`src/rtl/instr_dcd.sv`:
```
// Two-byte SPI frame decoder: command byte (R/W + 6-bit address) followed by a
// data byte, producing single-cycle register-file strobes and a read-back latch.
module instr_dcd (
    input  logic       clk,
    input  logic       rst_n,
    input  logic       cs_n,
    input  logic       byte_sync,
    input  logic [7:0] data_in,
    output logic [7:0] data_out,
    output logic       read,
    output logic       write,
    output logic [5:0] addr,
    input  logic [7:0] data_read,
    output logic [7:0] data_write,
    output logic       overrun
);

    localparam int unsigned ST_W   = 3;
    localparam int unsigned ADDR_W = 6;
    localparam int unsigned DATA_W = 8;

    localparam logic [ST_W-1:0] CMD      = 3'd0;
    localparam logic [ST_W-1:0] RD_ISSUE = 3'd1;
    localparam logic [ST_W-1:0] RD_DUMMY = 3'd2;
    localparam logic [ST_W-1:0] WR_DATA  = 3'd3;
    localparam logic [ST_W-1:0] WR_ISSUE = 3'd4;

    logic [ST_W-1:0]   state_q,      state_d;
    logic [ADDR_W-1:0] addr_q,       addr_d;
    logic [DATA_W-1:0] data_write_q, data_write_d;
    logic [DATA_W-1:0] data_out_q,   data_out_d;
    logic              read_q,       read_d;
    logic              write_q,      write_d;
    logic              overrun_q,    overrun_d;
    logic              byte_ok;

    // A byte only counts inside an open frame; cs_n high masks it entirely.
    assign byte_ok = byte_sync & ~cs_n;

    // Strobes are decided one cycle early so they are registered and line up
    // with the ISSUE states they belong to.
    always_comb begin
        state_d      = state_q;
        addr_d       = addr_q;
        data_write_d = data_write_q;
        data_out_d   = data_out_q;
        read_d       = 1'b0;
        write_d      = 1'b0;
        overrun_d    = 1'b0;

        case (state_q)
            CMD: begin
                if (byte_ok) begin
                    addr_d = data_in[ADDR_W-1:0];
                    if (data_in[7]) begin
                        state_d = WR_DATA;
                    end else begin
                        state_d = RD_ISSUE;
                        read_d  = 1'b1;
                    end
                end
            end
            RD_ISSUE: begin
                data_out_d = data_read;
                overrun_d  = byte_ok;
                state_d    = RD_DUMMY;
            end
            RD_DUMMY: begin
                if (byte_ok) begin
                    state_d = CMD;
                end
            end
            WR_DATA: begin
                if (byte_ok) begin
                    data_write_d = data_in;
                    write_d      = 1'b1;
                    state_d      = WR_ISSUE;
                end
            end
            WR_ISSUE: begin
                overrun_d = byte_ok;
                state_d   = CMD;
            end
            default: begin
                state_d = CMD;
            end
        endcase

        if (cs_n) begin
            state_d = CMD;
        end
    end

    always_ff @(posedge clk or negedge rst_n) begin
        if (!rst_n) begin
            state_q      <= CMD;
            addr_q       <= '0;
            data_write_q <= '0;
            data_out_q   <= '0;
            read_q       <= 1'b0;
            write_q      <= 1'b0;
            overrun_q    <= 1'b0;
        end else begin
            state_q      <= state_d;
            addr_q       <= addr_d;
            data_write_q <= data_write_d;
            data_out_q   <= data_out_d;
            read_q       <= read_d;
            write_q      <= write_d;
            overrun_q    <= overrun_d;
        end
    end

    assign data_out   = data_out_q;
    assign read       = read_q;
    assign write      = write_q;
    assign addr       = addr_q;
    assign data_write = data_write_q;
    assign overrun    = overrun_q;

endmodule

```
`config.mk`:
```
export PLATFORM = asap7
export DESIGN_NAME = instr_dcd
export DESIGN_NICKNAME = d
export VERILOG_FILES = /design/src/rtl/instr_dcd.sv
export SDC_FILE = /design/constraint.sdc
export NUM_CORES = 1
export LEC_CHECK = 0
export BUFFER_PORTS_ARGS = -buffer_cell BUFx3_ASAP7_75t_R
export CAP_MARGIN = 20
export CORE_MARGIN = 2
export CORE_UTILIZATION = 52
export CORNER = BC
export DETAILED_ROUTE_END_ITERATION = 8
export GPL_ROUTABILITY_DRIVEN = 1
export PLACE_DENSITY = 0.81
export SYNTH_ARGS = -nofsm -noshare
export SYNTH_HDL_FRONTEND = slang
export SYNTH_SLANG_ARGS = --single-unit
```
`constraint.sdc`:
```
# times in ps, capacitances in fF
create_clock -name clk -period 192 [get_ports clk]
set_clock_uncertainty 5 [all_clocks]
set_input_delay 38.4 -clock clk [delete_from_list [all_inputs] [get_ports clk]]
set_output_delay 38.4 -clock clk [all_outputs]
set_load 5 [all_outputs]
```
==> out/qor.yml, run 1 <==
outcome: "complete, no violations"
regArea_um2: 10.6
fin_ws_ps: 23.3
cts.clk_slew.worst_paths_ps: 36
grt_max_degree: 29
die-area_um2: 101
wirelength_um: 428
via_count: 1414
postCtsSetupRepairBufs: 0
timing.fmax_mhz: 5930
netlist_instances: 128
cts_resized: 0
row_count: 21
cts-root-buf: "BUFx2"
clock-sinks: 28
ys_seq_area_frac: 0.560
place_ws_ps: 30.3
dpl.hpwl_um: 344
n_antenna_cell: 0
cts_hold_buf: 2
wl_per_cell_um: 1.77
crit_path_top_delay_cell: "DFFASRHQNx1"
clk_latency_ps: 39
leakagePower_nw: 11.4
synth-seq-cells: 28
tns_ps: 0
fillers: 185
clockBufferDepth: 2
grt_pass1_wl_um: 693
critical-path-top-delay-family: "flip-flops"
min_path_type: "primary input to asynchronous set/reset pin"
postSynthAreaPerCell_um2: 0.148
crit_path_end_kind: "flop"
fin_crit_sh: 0.879
core_area_um2: 33.7
firstDrtPassIters: 3
synth.distinct_cells: 21
crit_required_ps: 214
r2r-start: "state_q[0]$_DFFE_PN0P_"
boundaryPins: 45
crit_type: "flop to flop"
path_cells: "NOR2x1 -> AND5x1 -> AO21x1"
path_max_fanout: 9
final_max_slew_viol_count: 0
synth.cell_area_um2: 19.0
cts-buffers-inserted: 3
ant_nets: 0
yosysWarnings: 1
multi_input_area_um2: 5.90
setup_viol: 0
slew_headroom: 0.770
r2r_cells: 3
rsz0062_at_grt: "no"
vias_per_cell: 5.84
die_y_um: 10.0
r2r_end: "data_write[6]$_DFFE_PN0P_"
worst_pin_slew_ps: 73.7
htreeDepth: 1
slowest_delay_ps: 70
initial_core_util: 0.563
arrival_ps: 191
startpoint_type: "flop"
path_buf_inv: 0
ir_worst_vdd_mv: 5.59
power_density_nw_per_um2: 24400
area_delta_synth_final_pct: 32.3
grt_pass1_vias: 1436
holdWs_ps: 6.89
rrSetupSlack_ps: 23
final_layout_size_suffix_gt1_frac: 0.360
place_congestion: 0.527
grt_overflow: 0
die_width_um: 10.0
post-route-min-period_ps: 169
maxCapViolCount: 0
place.port_buffers: 44
cts_tree: "built"
drt_iter0_drc: 24
finalHoldViolCount: 0
track_usage: 0.0535
drc: 0
power_mw: 0.611
nets: 221
==> area by class of cell <==
cell class	instances	share of cell area
tie cells	28	0.0488
flip-flops and latches	28	0.423
inverters	34	0.0622
clock inverters	1	0.00291
clock buffers	3	0.00872
well taps	42	0.0488
repair buffers	49	0.170
multi-input cells	57	0.235
==> layer usage <==
| layer | share of wire | wire (µm) | up-vias | global-route usage |
|---|---|---|---|---|
| M1 | - | - | 546 | - |
| M2 | 0.35 | 148 | 746 | 0.105 |
| M3 | 0.48 | 206 | 101 | 0.110 |
| M4 | 0.13 | 55 | 21 | 0.0324 |
| M5 | 0.040 | 17 | 0 | 0.0142 |
| M6 | 0 | 0 | 0 | 0 |
| M7 | 0 | 0 | - | 0 |
==> state kept, by name, summed over array words and instances, names as in the netlist <==
| signal | count |
|---|---|
| data_out | 8 |
| state_q | 3 |
| write | 1 |
| data_write | 8 |
| addr | 6 |
| read | 1 |
| overrun | 1 |
==> per-stage QoR <==
stage | utilization | cells | cell area (µm²)
floorplan | - | 155 | 20.1
global placement | 0.732 | 236 | 24.6
detailed placement | 0.732 | 236 | 24.6
CTS | 0.745 | 242 | 25.1
global route | 0.745 | 242 | 25.1
finish | 0.745 | 242 | 25.1
==> worst reg2reg max path, stage by stage, from the launching register on <==
cell,delay [ps]
DFFASRHQNx1,70
NOR2x1,35
AND5x1,34
AO21x1,13
==> layout by cell type (no fill, tap or decap) <==
cell	n
BUFx3	47
TIEHIx1	28
AND4x1	7
OR5x1	2
AOI21x1	2
INVx2	1
OR3x4	1
INVx3	1
INVx1	32
DFFASRHQNx1	28
AND4x2	8
INVx5	1
BUFx2	5
OA211x2	1
AO21x2	5
AND5x1	8
XOR2x2	1
OA21x2	1
AND3x1	2
NOR2x1	2
AO21x1	17
==> worst max path at each step <==
stage | start | to | slack (ps) | cells past startpoint
finish | state_q[0]$_DFFE_PN0P_ | data_write[6]$_DFFE_PN0P_ | 23 | 3
global route | state_q[0]$_DFFE_PN0P_ | data_write[6]$_DFFE_PN0P_ | 19 | 3
CTS | state_q[0]$_DFFE_PN0P_ | addr[0]$_DFFE_PN0P_ | 26 | 3
detailed placement | state_q[0]$_DFFE_PN0P_ | data_write[0]$_DFFE_PN0P_ | 30 | 3
global placement | state_q[0]$_DFFE_PN0P_ | data_write[0]$_DFFE_PN0P_ | 33 | 3
floorplan | state_q[0]$_DFFE_PN0P_ | data_write[0]$_DFFE_PN0P_ | 40 | 3
==> logic make-up after synthesis <==
| group | share of synthesized area |
|---|---|
| and+or+nand+nor | 0.174 |
| DFF | 0.560 |
| AOI/OAI and AO/OA | 0.129 |
| xor gates and xnor gates | 0.00846 |
| other | 0.00231 |
| buffers and inverters | 0.126 |
==> synth_stat cells (all sizes together) <==
cell / instances / area, µm²
OR3: 1 / 0.131
AND3: 2 / 0.175
AO21: 22 / 2.00
OA21: 1 / 0.102
AND5: 8 / 0.933
INV: 34 / 1.56
OA211: 1 / 0.117
TIEHI: 1 / 0.0437
AOI21: 2 / 0.233
NOR2: 2 / 0.175
OR5: 2 / 0.233
DFFASRHQN: 28 / 10.6
BUF: 8 / 0.831
AND4: 15 / 1.65
XOR2: 1 / 0.160
==> report_power, final <==
part,internal (mW),switching (mW)
Sequential,0.233,0.0195
Clock,0.0248,0.0669
Combinational,0.114,0.153
Note: power is estimated with default switching activity, not from simulation.
==> inputs of run 2 (changes only) <==
--- a/config.mk
+++ b/config.mk
@@ -8,11 +8,11 @@
 export BUFFER_PORTS_ARGS = -buffer_cell BUFx3_ASAP7_75t_R
 export CAP_MARGIN = 20
 export CORE_MARGIN = 2
-export CORE_UTILIZATION = 52
+export CORE_UTILIZATION = 55
 export CORNER = BC
 export DETAILED_ROUTE_END_ITERATION = 8
 export GPL_ROUTABILITY_DRIVEN = 1
-export PLACE_DENSITY = 0.81
+export PLACE_DENSITY_LB_ADDON = 0.25
 export SYNTH_ARGS = -nofsm -noshare
 export SYNTH_HDL_FRONTEND = slang
 export SYNTH_SLANG_ARGS = --single-unit
==> constraint.sdc (replaced) <==
# times in ps, capacitances in fF
create_clock -name clk -period 218 [get_ports clk]
set_clock_uncertainty 5 [all_clocks]
set_input_delay 43.6 -clock clk [delete_from_list [all_inputs] [get_ports clk]]
set_output_delay 43.6 -clock clk [all_outputs]
set_load 5 [all_outputs]
==> run 2 against run 1 <==
  * Sequential power shrank 12%
  * Fmax down 4.0%
  * Critical endpoint is now data_write[4]$_DFFE_PN0P_
  * Clock power fell by 20%
  * Flip-flop and latch count unchanged
  * Critical path depth did not move
  * Via count rose by 2.2%
  * Die area fell by 3.3%
  * Count of clock-buffer cells in the layout is the same
  * First-iteration DRC count increased by 25%
  * Global-route usage down 0.063 points
  * Core utilization rose by 0.89 points
  * Power is 14% lower
==> out/qor.yml, run 2 (synthesis results as in run 1) <==
outcome: "complete, no violations"
core_area_um2: 32.8  # -2.7%
crit_path_top_delay_cell: "DFFASRHQNx1"
postCtsSetupRepairBufs: 0  # unchanged
wirelength_um: 415  # -3.0%
path_max_fanout: 14  # +5
drt_iter0_drc: 30  # +25%
startpoint_type: "flop"
ir_worst_vdd_mv: 13.2  # +140%
maxCapViolCount: 0  # unchanged
cts-buffers-inserted: 3  # unchanged
wl_per_cell_um: 1.75  # -0.99%
critical-path-top-delay-family: "flip-flops"
grt_max_degree: 29  # unchanged
path_cells: "NOR2x1 -> AND5x1 -> AO21x1"
boundaryPins: 45  # unchanged
die_y_um: 9.87  # -1.7%
nets: 217  # -1.8%
worst_pin_slew_ps: 75.8  # +2.09 ps
utilization: 0.753  # +0.00886
htreeDepth: 1  # unchanged
placed_cell_area_um2: 24.5  # -0.71%
via_count: 1445  # +2.2%
cts_resized: 0  # unchanged
row_count: 21  # unchanged
area_delta_synth_final_pct: 30.2
setup_viol: 0  # unchanged
grt_overflow: 0  # unchanged
tns_ps: 0  # unchanged
layout_commonest_cell: "BUFx3"
timing.fmax_mhz: 5690  # -4.0%
initial_core_util: 0.579  # +0.0158
p_int_mw: 0.323  # -13%
power_mw: 0.529  # -14%
crit_type: "flop to flop"
leakagePower_nw: 11.0  # -3.4%
clockBufferDepth: 2  # unchanged
final_layout_size_suffix_gt1_frac: 0.344  # -0.0164
grt_pass1_vias: 1363  # -5.1%
firstDrtPassIters: 2  # -1
post-route-min-period_ps: 176  # +7.04 ps
dpl.hpwl_um: 340  # -1.3%
finalHoldViolCount: 0  # unchanged
cts_tree: "built"
cts.clk_slew.worst_paths_ps: 33  # -3 ps
arrival_ps: 195  # +5 ps
comb_power_share: 0.439  # +0.002
slew_headroom: 0.763  # -0.00653
fin_crit_sh: 0.806  # -0.0725
clock-sinks: 28  # unchanged
cts_hold_buf: 0  # -2
track_usage: 0.0529  # -0.000630
place.port_buffers: 44  # unchanged
power_density_nw_per_um2: 21400  # -12%
holdWs_ps: 1.06  # -5.83 ps
n_antenna_cell: 0  # unchanged
place_congestion: 0.507  # -3.8%
clk_latency_ps: 37  # -2 ps
grt_pass1_wl_um: 680  # -1.9%
seqPwrFrac: 0.422  # +0.009
crit_required_ps: 238  # +24 ps
final_max_slew_viol_count: 0  # unchanged
rsz0062_at_grt: "no"
switchingPower_mw: 0.206  # -14%
cts-root-buf: "BUFx2"
crit_path_end_kind: "flop"
die_width_um: 9.87  # -1.7%
die-area_um2: 97.4  # -3.3%
p_sw_frac: 0.389  # -0.00297
design_area_um2: 24.7  # -1.6%
vias_per_cell: 6.10  # +4.3%
min_path_type: "primary input to asynchronous set/reset pin"
drc: 0  # unchanged
slowest_delay_ps: 76  # +7 ps
final_cell_mix: "BUFx3, INVx1, DFFASRHQNx1, TIEHIx1, AO21x1"
clkPwrFrac: 0.139  # -0.011
ant_nets: 0  # unchanged
path_buf_inv: 0  # unchanged
run 2: cell types whose count changed in the layout (fill, tap and decap cells not counted), sizes merged:
cell	delta
INV	-1
BUF	-4
run 2: final timing paths:
path | slack (ps) | start | end | cells after the start
worst max-delay path | 42 | state_q[1]$_DFFE_PN0P_ | data_write[4]$_DFFE_PN0P_ | 3
worst min-delay path | 1 | rst_n | data_write[4]$_DFFE_PN0P_ | 1
worst max register to register | 42 | state_q[1]$_DFFE_PN0P_ | data_write[4]$_DFFE_PN0P_ | 3
worst min register to register | 35 | addr[0]$_DFFE_PN0P_ | addr[0]$_DFFE_PN0P_ | 1
max in group asynchronous | 189 | rst_n | addr[1]$_DFFE_PN0P_ | 1
min in group clk | 3 | data_in[7] | read$_DFF_PN0_ | 2
run 2: final cells by class:
cell class	instances	area, µm²
clock buffer	3	0.219
timing repair buffer	45	3.94
tap	42	1.22
tie	28	1.22
sequential	28	10.6
multi-input combinational	57	5.90
fill	180	8.08
inverter	34	1.56
run 2: metrics by stage:
| stage | std cells | setup slack [ps] |
|---|---|---|
| finish | 237 | 42.2 |
| global route | 237 | 37.3 |
| CTS | 237 | 43.8 |
| detailed placement | 234 | 45.8 |
| global placement | 234 | 50.1 |
| floorplan | 155 | 65.9 |
run 2: power groups by stage:
stage | registers, mW | logic [mW] | clock network (mW)
floorplan | 0.224 | 0.152 | 0
finish | 0.223 | 0.232 | 0.0734
global route | 0.226 | 0.243 | 0.0785
CTS | 0.224 | 0.235 | 0.0735
global placement | 0.227 | 0.232 | 0
detailed placement | 0.229 | 0.234 | 0
run 2: layer usage:
| metal | vias up | global-route usage | routed length, µm |
|---|---|---|---|
| M7 | - | 0 | 0 |
| M6 | 0 | 0 | 0 |
| M5 | 0 | 0.0171 | 19 |
| M4 | 24 | 0.0295 | 55 |
| M3 | 116 | 0.108 | 207 |
| M2 | 768 | 0.104 | 132 |
| M1 | 537 | - | - |
==> inputs of run 3 (changes only) <==
--- a/config.mk
+++ b/config.mk
@@ -8,7 +8,7 @@
 export BUFFER_PORTS_ARGS = -buffer_cell BUFx3_ASAP7_75t_R
 export CAP_MARGIN = 20
 export CORE_MARGIN = 2
-export CORE_UTILIZATION = 55
+export CORE_UTILIZATION = 47
 export CORNER = BC
 export DETAILED_ROUTE_END_ITERATION = 8
 export GPL_ROUTABILITY_DRIVEN = 1
==> constraint.sdc (replaced) <==
# times in ps, capacitances in fF
create_clock -name clk -period 155 [get_ports clk]
set_clock_uncertainty 5 [all_clocks]
set_input_delay 31 -clock clk [delete_from_list [all_inputs] [get_ports clk]]
set_output_delay 31 -clock clk [all_outputs]
set_load 5 [all_outputs]
==> run 3 against run 2 <==
  * Register-to-register slack lost 42 ps
  * Routed wire length grew 4.8%
  * Sequential share of layout area shrank 2.5 points
  * Core utilization shrank 4.9 points
  * Via count grew 2.9%
  * Non-clock buffer count grew 15
  * Hold slack gained 5.9 ps
  * Final cell count grew 7.6%
  * Largest cell class unchanged
==> out/qor.yml, run 3 (synthesis results as in run 1) <==
outcome: "complete, no violations"
layout_commonest_cell: "BUFx3"
fin_ws_ps: 0.406  # -41.8 ps
min_path_type: "primary input to flop"
final_layout_size_suffix_gt1_frac: 0.408  # +0.0640
final_cell_mix: "BUFx3, INVx1, DFFASRHQNx1, TIEHIx1, AO21x1"
drc: 0  # unchanged
path_max_fanout: 9  # -5
clockBufferDepth: 2  # unchanged
final_max_slew_viol_count: 0  # unchanged
post-route-min-period_ps: 155  # -21.2 ps
area_delta_synth_final_pct: 38.4
path_cells: "BUFx3 -> NOR2x1 -> AND5x1 -> AO21x1"
clock-sinks: 28  # unchanged
maxCapViolCount: 0  # unchanged
track_usage: 0.0478  # -0.00501
cp-endpoint: "data_write[0]$_DFFE_PN0P_"
tns_ps: 0  # unchanged
rsz0062_at_grt: "yes"
grt_max_degree: 29  # unchanged
boundaryPins: 45  # unchanged
place_congestion: 0.496  # -2.2%
grt_overflow: 0  # unchanged
fin_crit_sh: 0.997  # +0.191
grt_pass1_vias: 1389  # +1.9%
r2r_cells: 4  # +1
placed_cell_area_um2: 25.0  # +2.0%
finalHoldViolCount: 0  # unchanged
power_mw: 0.796  # +50%
wirelength_um: 435  # +4.8%
cts-root-buf: "BUFx2"
startpoint: "state_q[0]$_DFFE_PN0P_"
vias_per_cell: 5.83  # -4.4%
power_density_nw_per_um2: 30300  # +42%
die-area_um2: 107  # +10%
die_width_um: 10.4  # +4.9%
place_ws_ps: -3.14  # -48.9 ps
initial_core_util: 0.509  # -0.0691
crit_path_end_kind: "flop"
row_count: 22  # +4.8%
crit_required_ps: 175  # -63 ps
grt_pass1_wl_um: 680  # unchanged
setup_viol: 0  # unchanged
multi_input_area_um2: 5.95  # +0.74%
crit_path_top_delay_cell: "DFFASRHQNx1"
ant_nets: 0  # unchanged
cts.clk_slew.worst_paths_ps: 36  # +2 ps
design_area_um2: 26.2  # +6.3%
leakagePower_nw: 12.5  # +13%
clk_latency_ps: 37  # about the same
cts_tree: "built"
path_buf_inv: 1  # +1
r2r_end: "data_write[0]$_DFFE_PN0P_"
place.port_buffers: 44  # unchanged
startpoint_type: "flop"
cts-buffers-inserted: 3  # unchanged
via_count: 1487  # +2.9%
htreeDepth: 1  # unchanged
ir_worst_vdd_mv: 7.45  # -44%
r2r-start: "state_q[0]$_DFFE_PN0P_"
drt_iter0_drc: 38  # +27%
n_antenna_cell: 0  # unchanged
dpl.hpwl_um: 352  # +3.6%
regArea_um2: 10.6  # unchanged
wl_per_cell_um: 1.71  # -2.6%
cp.depth: 4  # +1
rrSetupSlack_ps: 0.4  # -42 ps
fillers: 207  # +15%
die_y_um: 10.4  # +4.9%
holdWs_ps: 6.93  # +5.87 ps
arrival_ps: 174  # -21 ps
nets: 232  # +6.9%
core_area_um2: 37.2  # +14%
crit_type: "flop to flop"
timing.fmax_mhz: 6470  # +14%
worst_pin_slew_ps: 74.1  # -1.68 ps
whs_path_depth: 3
slew_headroom: 0.768  # +0.00525
critical-path-top-delay-family: "simple AND/OR/NAND/NOR gates"
firstDrtPassIters: 2  # unchanged
slowest_delay_ps: 52  # -24 ps
[run 3: stage by stage]
stage / std cells / utilization
2_1_floorplan: 155 / -
3_3_place_gp: 241 / 0.671
3_5_place_dp: 241 / 0.671
4_1_cts: 250 / 0.692
5_1_grt: 255 / 0.705
6_report: 255 / 0.705
[run 3: how the worst min path moves through the flow]
stage / slack (ps) / startpoint / to
4_1_cts: 1 / rst_n / addr[0]$_DFFE_PN0P_
3_3_place_gp: 34 / rst_n / addr[2]$_DFFE_PN0P_
6_report: 7 / data_in[3] / addr[3]$_DFFE_PN0P_
5_1_grt: 5 / data_in[4] / addr[4]$_DFFE_PN0P_
2_1_floorplan: 9 / rst_n / addr[0]$_DFFE_PN0P_
3_5_place_dp: 34 / rst_n / addr[0]$_DFFE_PN0P_
[run 3: routing by layer]
layer | wire [µm] | GRT usage | vias to the layer above
M2 | 144 | 0.0920 | 781
M3 | 220 | 0.102 | 110
M4 | 42 | 0.0173 | 28
M1 | - | - | 568
M7 | 0 | 0 | -
M5 | 27 | 0.0205 | 0
M6 | 0 | 0 | 0
[run 3: worst reg2reg max path: cells and delay by family (launching register included)]
family | cells | stage delay [ps]
DFF | 1 | 52
buffers and inverters | 1 | 19
AOI/OAI and AO/OA | 1 | 12
and+or+nand+nor | 2 | 54
[run 3: layout make-up]
class	instances	area share
multi-input cells	57	0.227
repair buffers	60	0.198
inverters	34	0.0595
clock buffers	4	0.0150
well taps	44	0.0489
tie cells	28	0.0467
flip-flops and latches	28	0.405
[run 3: power by group]
group,switching [mW],total [mW],internal (mW)
Sequential,0.0204,0.309,0.288
Combinational,0.198,0.353,0.155
Clock,0.0785,0.134,0.0558
Total,0.297,0.796,0.499
[run 3: repair_timing]
| item | CTS | global route |
|---|---|---|
| setup endpoints to repair | 15 | 16 |
| pin swaps | 0 | 1 |
| hold endpoints to repair | 30 | 8 |
| resized for setup | 1 | 3 |
| setup buffers | 2 | 3 |
| hold buffers | 3 | 2 |
